$ cat src/rtl/isa_pkg.sv
// isa_pkg: MIPS opcode/funct constants, instruction field positions and fetch FSM states
package isa_pkg;
   localparam logic [5:0] OP_RTYPE = 6'b000000;
   localparam logic [5:0] OP_ADDI  = 6'b001000;
   localparam logic [5:0] OP_LW    = 6'b100011;
   localparam logic [5:0] OP_SW    = 6'b101011;
   localparam logic [5:0] OP_BEQ   = 6'b000100;
   localparam logic [5:0] OP_J     = 6'b000010;
   localparam logic [5:0] FN_ADD   = 6'b100000;
   localparam logic [5:0] FN_SUB   = 6'b100010;
   localparam logic [5:0] FN_AND   = 6'b100100;
   localparam logic [5:0] FN_OR    = 6'b100101;
   localparam logic [5:0] FN_SLT   = 6'b101010;
   localparam int OP_MSB  = 31;
   localparam int OP_LSB  = 26;
   localparam int RS_MSB  = 25;
   localparam int RS_LSB  = 21;
   localparam int RT_MSB  = 20;
   localparam int RT_LSB  = 16;
   localparam int RD_MSB  = 15;
   localparam int RD_LSB  = 11;
   localparam int IMM_MSB = 15;
   localparam int IMM_LSB = 0;
   localparam int FN_MSB  = 5;
   localparam int FN_LSB  = 0;
   localparam int TGT_MSB = 25;
   localparam int TGT_LSB = 0;
   typedef enum logic [1:0] {RESET_WAIT, REQ, HOLD, HALT} fetch_state_t;
   // Word offset of a BEQ immediate, as a byte displacement
   function automatic logic [31:0] branch_offset(input logic [15:0] imm);
      return {{14{imm[15]}}, imm, 2'b00};
   endfunction
endpackage

$ cat src/rtl/next_pc_calc.sv
// next_pc_calc: sequential, branch-taken and jump target selection (jump wins)
module next_pc_calc
   import isa_pkg::*;
(
   input  logic [31:0] pc,
   input  logic [15:0] imm,
   input  logic [25:0] target26,
   input  logic        branch_taken,
   input  logic        jump,
   output logic [31:0] next_pc
);
   logic [31:0] pc4;
   assign pc4 = pc + 32'd4;
   assign next_pc = jump ? {pc4[31:28], target26, 2'b00} : branch_taken ? pc4 + branch_offset(imm) : pc4;
endmodule

$ cat src/rtl/instr_fetch_unit.sv
// instr_fetch_unit: PC, imem req/ack fetch and field decode; FETCH_TIMEOUT_EN adds a sticky fetch timeout
module instr_fetch_unit
   import isa_pkg::*;
#(
   parameter logic [31:0] PC_RESET       = 32'h0000_0000,
   parameter int          TIMEOUT_CYCLES = 16
) (
   input  logic        clk,
   input  logic        rst_n,
   output logic        imem_req,
   output logic [31:0] imem_addr,
   input  logic        imem_ack,
   input  logic [31:0] imem_rdata,
   input  logic        stall,
   input  logic        branch,
   input  logic        zero,
   input  logic        jump,
   output logic        instr_valid,
   output logic [5:0]  op_out,
   output logic [5:0]  func_out,
   output logic [4:0]  rs_out,
   output logic [4:0]  rt_out,
   output logic [4:0]  rd_out,
   output logic [15:0] imm_out,
   output logic [31:0] pc_out,
   output logic        fetch_err
);
   fetch_state_t state, state_nx;
   logic [31:0] pc, ir, npc;
   logic        timeout;
`ifdef FETCH_TIMEOUT_EN
   localparam int CW = $clog2(TIMEOUT_CYCLES + 1);
   logic [CW-1:0] wait_cnt;
   logic          err;
   assign timeout   = (state == REQ) && !imem_ack && (wait_cnt == CW'(TIMEOUT_CYCLES - 1));
   assign fetch_err = err;
   // Count unanswered request cycles; the error flag stays set until reset
   always_ff @(posedge clk) begin
      if (!rst_n) begin
         wait_cnt <= '0;
         err      <= 1'b0;
      end else begin
         wait_cnt <= (state == REQ && !imem_ack) ? wait_cnt + 1'b1 : '0;
         if (timeout) err <= 1'b1;
      end
   end
`else
   logic unused_timeout;
   assign unused_timeout = ^TIMEOUT_CYCLES;
   assign timeout        = 1'b0;
   assign fetch_err      = 1'b0;
`endif
   next_pc_calc u_next_pc (
      .pc           (pc),
      .imm          (ir[IMM_MSB:IMM_LSB]),
      .target26     (ir[TGT_MSB:TGT_LSB]),
      .branch_taken (branch & zero),
      .jump         (jump),
      .next_pc      (npc)
   );
   // State register
   always_ff @(posedge clk) begin
      if (!rst_n) state <= RESET_WAIT;
      else        state <= state_nx;
   end
   // Next state: wait for ack in REQ, hold while stalled, HALT only via timeout
   always_comb begin
      state_nx = state == RESET_WAIT ? REQ :
                 state == REQ        ? (timeout ? HALT : imem_ack ? HOLD : REQ) :
                 state == HOLD       ? (stall ? HOLD : REQ) : HALT;
   end
   // Capture the instruction on ack and advance the PC when HOLD releases
   always_ff @(posedge clk) begin
      if (!rst_n) begin
         pc <= {PC_RESET[31:2], 2'b00};
         ir <= '0;
      end else begin
         if (state == REQ && imem_ack) ir <= imem_rdata;
         if (state == HOLD && !stall)  pc <= npc;
      end
   end
   // Moore outputs: request only in REQ, fields valid only in HOLD
   always_comb begin
      imem_req    = state == REQ;
      instr_valid = state == HOLD;
   end
   assign imem_addr = pc;
   assign pc_out    = pc;
   assign op_out    = ir[OP_MSB:OP_LSB];
   assign func_out  = ir[FN_MSB:FN_LSB];
   assign rs_out    = ir[RS_MSB:RS_LSB];
   assign rt_out    = ir[RT_MSB:RT_LSB];
   assign rd_out    = ir[RD_MSB:RD_LSB];
   assign imm_out   = ir[IMM_MSB:IMM_LSB];
endmodule

$ cat config.mk
export PLATFORM = asap7
export DESIGN_NAME = instr_fetch_unit
export DESIGN_NICKNAME = d
export VERILOG_FILES = /design/src/rtl/isa_pkg.sv /design/src/rtl/next_pc_calc.sv /design/src/rtl/instr_fetch_unit.sv
export SDC_FILE = /design/constraint.sdc
export NUM_CORES = 1
export LEC_CHECK = 0
export BUFFER_PORTS_ARGS = -buffer_cell BUFx2_ASAP7_75t_R
export CAP_MARGIN = 20
export CORE_MARGIN = 1
export CORE_UTILIZATION = 62
export CORNER = TC
export CTS_BUF_LIST = BUFx4_ASAP7_75t_R BUFx8_ASAP7_75t_R
export DETAILED_ROUTE_END_ITERATION = 7
export MAX_ROUTING_LAYER = M5
export PLACE_DENSITY = 0.86
export SETUP_SLACK_MARGIN = 2.0
export SKIP_CTS_REPAIR_TIMING = 1
export SYNTH_ARGS = -nofsm -noshare
export SYNTH_HDL_FRONTEND = slang
export SYNTH_SLANG_ARGS = --single-unit
$ cat constraint.sdc
# times in ps, capacitances in fF
create_clock -name clk -period 1460 [get_ports clk]
set_input_delay 146 -clock clk [delete_from_list [all_inputs] [get_ports clk]]
set_output_delay 146 -clock clk [all_outputs]
set_load 1 [all_outputs]
==> results of run 1 <==
==> cell families after synthesis <==
| kind of cell | count (synthesis) |
|---|---|
| other | 1 |
| XOR/XNOR | 65 |
| adder cells (fa/ha/maj) | 6 |
| AND/OR/NAND/NOR | 258 |
| flip-flops | 64 |
| AO/OA/AOI/OAI | 221 |
| buffers and inverters | 180 |
==> power groups by stage <==
stage	clock network (W)	logic, W	registers, W
final	0.0000386	0.0000374	0.0000597
after global routing	0.0000406	0.0000391	0.0000599
after CTS	0.0000388	0.0000373	0.0000597
after detailed placement	0	0.0000372	0.0000618
after global placement	0	0.0000367	0.0000617
after floorplan	0	0.0000324	0.0000598
==> cells in the final DEF, fill, tap and decap left out, types with 3 or more instances in the layout <==
cell	synthesis	final
OAI22x1	5	5
OA22x2	3	3
AO211x2	3	3
AO32x1	8	8
NOR3x1	12	12
OA211x2	47	47
NAND2x1	65	65
OR2x2	20	20
AND3x1	29	29
AOI211x1	3	3
AOI21x1	4	4
OR3x1	34	34
INVx1	79	79
TIELOx1	1	5
XNOR2x2	54	54
OA31x2	10	10
OR4x1	20	20
AO21x1	50	50
BUFx2	96	143
OR5x1	7	7
OA21x2	45	45
XOR2x2	9	9
AND2x2	38	38
DFFHQNx1	64	64
AND4x1	6	6
NOR2x1	18	18
NAND3x1	6	6
MAJx2	4	4
BUFx4	0	10
AO221x1	11	11
OAI21x1	20	20
==> through the flow <==
stage | utilization | cell area, um^2 | setup slack, ps | instances
4_1_cts | 0.6902 | 99.63 | 810.4 | 947
2_1_floorplan | - | 92.39 | 855.6 | 799
5_1_grt | 0.6902 | 99.63 | 791.1 | 947
6_report | 0.6902 | 99.63 | 805.2 | 947
3_3_place_gp | 0.6784 | 97.92 | 821.8 | 931
3_5_place_dp | 0.6784 | 97.92 | 808.0 | 931
==> critical path: stages, from the launching register on <==
cell and delay (ps):
DFFHQNx1 90, OR5x1 92, OR3x1 71, OR4x1 73, OR5x1 67, XNOR2x1 34, OR4x1 41, OA21x2 20
OA21x2 26, OR4x1 44, AO21x1 29, NAND3x1 19, AND3x2 29
==> how the worst max path moves through the flow <==
stage	start	end
6_report	imem_addr[6]	imem_addr[31]
2_1_floorplan	imem_addr[2]	imem_addr[29]
3_3_place_gp	imem_addr[6]	imem_addr[31]
3_5_place_dp	imem_addr[6]	imem_addr[31]
4_1_cts	imem_addr[6]	imem_addr[31]
5_1_grt	imem_addr[6]	imem_addr[31]
==> area by class of cell <==
class,count,area (um^2),area share
Sequential cell,64,18.66,0.1873
Clock inverter,4,0.3353,0.003366
Tap cell,88,2.566,0.02576
Tie cell,5,0.2187,0.002195
Inverter,79,3.455,0.03468
Timing Repair Buffer,145,10.60,0.1064
Clock buffer,12,1.371,0.01376
Multi-Input combinational cell,550,62.42,0.6265
==> routing by layer <==
metal	up-vias	wire length, um	global-route usage
M1	2830	-	-
M2	3969	757	0.2936
M3	581	1050	0.2723
M4	77	296	0.03889
M5	0	71	0.03828
M6	0	0	-
M7	-	0	-
==> sequential cells by signal, indices dropped and copies added (netlist names) <==
| name | cells |
|---|---|
| imem_addr | 30 |
| state | 2 |
| ir | 32 |
==> impl_metrics.py, run 1 <==
metrics = {
    "global_route": {
        "grt_pass1_vias": 7094,
        "grt_max_degree": 61,
        "grt_use_total": 0.1724,
        "grt_pass1_wl_um": 3396,
        "globalRouteOverflowTotal": 0,
    },
    "sta": {
        "worst_slew_pin_slew_ps": 232.0,
        "relSlewSlack": 0.2750,
        "holdWs_ps": 62.59,
        "hold_violations": 0,
        "finalCritPeriodShare": 0.4485,
        "maxClockFrequency_mhz": 1527,
        "tns_ps": 0,
        "finalSetupViolCount": 0,
        "grt_setup_unrepaired": "false",
        "period_minus_slack_ps": 654.8,
        "fin_skew_ps": 4.035,
        "slew_viol_final": 0,
    },
    "finish": {
        "num_antenna_cells": 0,
        "layout-drive-gt1-share": 0.4680,
        "nets": 895,
        "syn_to_final_growth_pct": 8.031,
        "fill_cells": 744,
    },
    "logic_synthesis": {
        "synthAdderAreaFrac": 0.01012,
        "ys_types": 45,
        "syn_area_per_cell_um2": 0.1160,
        "synth_xor_area_frac": 0.1134,
        "synth-compound-area-share": 0.2873,
        "ys.flop_type": "DFFHQNx1",
        "netlist_instances": 795,
        "ys_top_cells_by_count": "96 x BUFx2, 79 x INVx1, 65 x NAND2x1, 64 x DFFHQNx1, 54 x XNOR2x2",
        "async_flop_share": 0,
        "ys_ff_latch": 64,
        "synth_area_leaders": "DFFHQNx1 20%, XNOR2x2 9.4%, BUFx2 7.6%",
        "synthSimpleGateAreaFrac": 0.2661,
        "synth_top_area_frac": 0.2024,
        "ys_warn_count": 1,
        "ys_seq_area_frac": 0.2024,
        "yosysMostFrequentCell": "BUFx2",
        "synth_area_um2": 92.22,
        "synth_comb_area_leader": "compound AO/OA/AOI/OAI gates",
        "yosysTopAreaCell": "DFFHQNx1",
    },
    "drt": {
        "antenna_left": 0,
        "drc": 0,
        "dr.first_iter.drc_count": 177,
        "viasPerCell": 7.874,
        "wire_per_inst_um": 2.298,
        "vias": 7457,
        "routed_wl_um": 2176,
        "first_pass_iters": 4,
    },
    "hold_path": {
        "hold-path-endpoint": "imem_addr[30]",
        "worstHoldPathCells": 1,
        "min_path_type": "reg2reg",
        "hold_start": "imem_addr[30]",
    },
    "status": {
        "status": "finished clean",
    },
    "die": {
        "die_w_um": 14.20,
        "pin_count": 149,
        "rows": 44,
        "die_height_um": 14.20,
        "dieArea_um2": 201.5,
        "coreArea_um2": 144.3,
        "start_util": 0.6389,
    },
    "power": {
        "p_sw_w": 0.00004303,
        "p_int_w": 0.00009260,
        "power.leakage_nw": 99.04,
        "seqPwrFrac": 0.440,
        "combinationalPowerShare": 0.276,
        "switching_share": 0.3171,
        "pwr_density_cell_nw_per_um2": 1362,
        "p_total_w": 0.0001357,
        "clkPwrFrac": 0.284,
        "irDropWorstVdd_mv": 0.4524,
    },
    "worst_setup_path": {
        "worst_r2r_endpoint": "imem_addr[31]",
        "reg2reg_depth": 12,
        "crit_path_end_kind": "flop",
        "path_max_fanout": 13,
        "reg2reg_slack_ps": 805,
        "startpoint_type": "flop",
        "cp.arrival_ps": 706,
        "critical_path_class": "reg2reg",
        "r2r_start": "imem_addr[6]",
        "required_ps": 1512,
    },
    "place": {
        "numPortBuffers": 143,
        "routabilityCongestion": 0.6317,
        "place.detailed.hpwl_um": 1613,
    },
    "clock_network": {
        "cts_tree": "done",
        "cts.path.max_buffers": 2,
        "numClockSinks": 64,
        "cts_max_level": 3,
        "numCtsBuffers": 9,
        "clk_pin_slew_ps": 22,
        "clk_latency_ps": 64,
        "clockRootBuffer": "BUFx4",
    },
    "job": {
        "max_cap_violations": 0,
    },
}
Power figures use the tool's default switching activity.
==> run 2: changes to the inputs <==
--- a/config.mk
+++ b/config.mk
@@ -5,15 +5,16 @@
 export SDC_FILE = /design/constraint.sdc
 export NUM_CORES = 1
 export LEC_CHECK = 0
+export ABC_AREA = 1
 export BUFFER_PORTS_ARGS = -buffer_cell BUFx2_ASAP7_75t_R
 export CAP_MARGIN = 20
 export CORE_MARGIN = 1
-export CORE_UTILIZATION = 62
+export CORE_UTILIZATION = 59
 export CORNER = TC
 export CTS_BUF_LIST = BUFx4_ASAP7_75t_R BUFx8_ASAP7_75t_R
 export DETAILED_ROUTE_END_ITERATION = 7
 export MAX_ROUTING_LAYER = M5
-export PLACE_DENSITY = 0.86
+export PLACE_DENSITY = 0.82
 export SETUP_SLACK_MARGIN = 2.0
 export SKIP_CTS_REPAIR_TIMING = 1
 export SYNTH_ARGS = -nofsm -noshare
==> constraint.sdc (replaced) <==
# times in ps, capacitances in fF
create_clock -name clk -period 670 [get_ports clk]
set_input_delay 67 -clock clk [delete_from_list [all_inputs] [get_ports clk]]
set_output_delay 67 -clock clk [all_outputs]
set_load 1 [all_outputs]
==> run 2 against run 1 <==
  * Global-route usage down 0.61 points
  * Critical path type unchanged
  * Clock skew up 1.1 ps
  * Flip-flop and latch count unchanged
  * Final cell count up 20%
==> impl_metrics.py, run 2 <==
metrics = {
    "worst_setup_path": {
        "startpoint": "imem_addr[2]",
        "r2r_start": "imem_addr[2]",
        "cp.arrival_ps": 565,
        "crit_path_end_kind": "flop",
        "critical-path-top-delay-family": "simple AND/OR/NAND/NOR gates",
        "crit_chain": "NOR2x2 -> NAND2x2 -> NOR2x2 -> NAND2x1 -> OAI21x1 -> NAND2x1 -> XOR2x2 -> NOR2x1 -> AND2x2 -> NAND2x1 -> NOR2x1 -> NOR2x2 -> OAI21x1 -> AND2x2 -> NOR2x1 -> OAI21x1",
        "slowest_delay_ps": 79,
        "cp_num_buf_inv": 0,
        "path_max_fanout": 9,
        "critical_path_class": "reg2reg",
        "required_ps": 723,
        "startpoint_type": "flop",
        "slowest_stage": "DFFHQNx1",
    },
    "global_route": {
        "grt_pass1_vias": 7611,
        "grt_max_degree": 50,
        "globalRouteOverflowTotal": 0,
        "grt_pass1_wl_um": 3762,
        "grt_use_total": 0.1664,
    },
    "finish": {
        "largest_reg_flops": 32,
        "regArea_um2": 18.66,
        "nets": 1078,
        "layout.cells.most_common": "INVx1",
        "max_flop_register": "ir",
        "multi_input_area_um2": 71.79,
        "layout_common_cells": "150 x INVx1, 143 x BUFx2, 109 x NAND2x1",
        "fin_cells": 1138,
        "fill_cells": 933,
        "num_antenna_cells": 0,
        "layout-drive-gt1-share": 0.3493,
        "syn_to_final_growth_pct": 10.09,
    },
    "place": {
        "place.detailed.hpwl_um": 1924,
        "routabilityCongestion": 0.6804,
        "numPortBuffers": 143,
        "placed_cells": 1122,
    },
    "drt": {
        "routed_wl_um": 2407,
        "wl_m2_um": 878,
        "m3_length_um": 1137,
        "antenna_left": 0,
        "wl_m4_um": 303,
        "drc": 0,
        "wire_per_inst_um": 2.115,
        "viasPerCell": 7.174,
        "dr.first_iter.drc_count": 186,
        "first_pass_iters": 4,
        "vias": 8164,
    },
    "clock_network": {
        "cts_tree": "done",
        "cts_max_level": 3,
        "numCtsBuffers": 9,
        "clockRootBuffer": "BUFx4",
        "clk_latency_ps": 67,
        "clk_pin_slew_ps": 29,
        "cts.path.max_buffers": 2,
        "numClockSinks": 64,
    },
    "die": {
        "pin_count": 149,
        "die_height_um": 15.21,
        "start_util": 0.6028,
        "coreArea_um2": 170.8,
        "dieArea_um2": 231.3,
        "rows": 48,
        "die_w_um": 15.21,
    },
    "power": {
        "pwr_density_cell_nw_per_um2": 2605,
        "irDropWorstVdd_mv": 1.306,
        "power.leakage_nw": 107.2,
    },
    "logic_synthesis": {
        "netlist_instances": 951,
        "ys_types": 36,
        "syn_area_per_cell_um2": 0.1082,
        "synth_area_um2": 102.9,
        "async_flop_share": 0,
        "ys_ff_latch": 64,
        "yosysTopAreaCell": "DFFHQNx1",
        "ys_top_cells_by_count": "150 x INVx1, 109 x NAND2x1, 97 x NOR2x1, 97 x OA21x2, 74 x OAI21x1",
        "ys_warn_count": 1,
        "synth_top_area_frac": 0.1813,
        "yosysMostFrequentCell": "INVx1",
        "ys.flop_type": "DFFHQNx1",
        "ys_seq_area_frac": 0.1813,
        "synth_area_leaders": "DFFHQNx1 18%, OA21x2 9.6%, NAND2x1 9.3%",
    },
    "sta": {
        "finalSetupViolCount": 0,
        "grt_setup_unrepaired": "false",
        "maxClockFrequency_mhz": 1956,
        "finalCritPeriodShare": 0.7631,
        "worst_slew_pin_slew_ps": 243.3,
        "slew_viol_final": 0,
        "relSlewSlack": 0.2396,
        "period_minus_slack_ps": 511.3,
        "tns_ps": 0,
        "hold_violations": 0,
        "fin_skew_ps": 5.181,
    },
    "hold_path": {
        "hold_start": "stall",
        "min_path_type": "in2reg",
    },
    "status": {
        "status": "finished clean",
    },
    "job": {
        "max_cap_violations": 0,
    },
}
[run 2: changes by cell type after synthesis, sizes merged, moves of 20 or more]
cell and delta:
OA211 -37, INV +73, AOI21 +50, OR4 -20
OR3 -28, OAI21 +54, XOR2 +28, OR2 -20
XNOR2 -55, NAND3 +20, NOR2 +93, BUF -24
NAND2 +52, OA21 +52
[run 2: cell type report]
| class | instances | area share |
|---|---|---|
| Multi-Input combinational cell | 657 | 0.6336 |
| Sequential cell | 64 | 0.1647 |
| Timing Repair Buffer | 148 | 0.09586 |
| Inverter | 152 | 0.05893 |
| Tap cell | 96 | 0.02470 |
| Clock inverter | 7 | 0.01222 |
| Clock buffer | 9 | 0.008106 |
| Tie cell | 5 | 0.001930 |
[run 2: path summary, 6_finish.rpt]
kind | cells after the start | slack [ps] | end
max | 16 | 159 | imem_addr[30]
min | 2 | 16 | state[0]
max reg2reg | 16 | 159 | imem_addr[30]
min reg2reg | 1 | 66 | imem_addr[16]
[run 2: worst register-to-register path, stage by stage (launching register included)]
cell and delay (ps):
DFFHQNx1 79, NOR2x2 41, NAND2x2 44, NOR2x2 40
NAND2x1 36, OAI21x1 18, NAND2x1 29, XOR2x2 40
NOR2x1 23, AND2x2 31, NAND2x1 11, NOR2x1 18
NOR2x2 18, OAI21x1 21, AND2x2 25, NOR2x1 12
OAI21x1 13
[run 2: stage by stage]
| stage | hold WS [ps] | area, um^2 | util | worst slack [ps] | power [W] |
|---|---|---|---|---|---|
| 6_report | 16.12 | 113.3 | 0.6636 | 158.7 | 0.0002952 |
| 5_1_grt | 12.55 | 113.3 | 0.6636 | 128.5 | 0.0003031 |
| 4_1_cts | 16.05 | 113.3 | 0.6636 | 160.0 | 0.0002954 |
| 3_5_place_dp | 64.25 | 111.0 | 0.6501 | 160.4 | 0.0002137 |
| 3_3_place_gp | 64.42 | 111.0 | 0.6501 | 171.8 | 0.0002132 |
| 2_1_floorplan | 60.27 | 103.1 | - | 204.4 | 0.0001976 |
[run 2: cells by family after synthesis]
logic type | Yosys count | synth area share
other cells | 1 | 0.0004249
buf+inv | 229 | 0.1208
fa+ha+maj | 4 | 0.006516
simple gates | 309 | 0.3031
flops | 64 | 0.1813
compound gates | 306 | 0.3283
xor+xnor | 38 | 0.05949
[run 2: where the power goes]
part           total [W]  leakage, nW  internal (W)  switching, W
Combinational  0.0000836         91.0     0.0000363     0.0000473
Clock          0.0000859         2.02     0.0000313     0.0000546
Sequential      0.000126         14.2      0.000121    0.00000505
Total           0.000295          107      0.000188      0.000107
[run 2: routing by layer]
metal	vias up	GRT usage	share of wire
M7	-	-	0
M6	0	-	0
M5	0	0.03271	0.036
M4	111	0.02851	0.13
M3	596	0.2504	0.47
M2	4269	0.3097	0.36
M1	3188	-	-
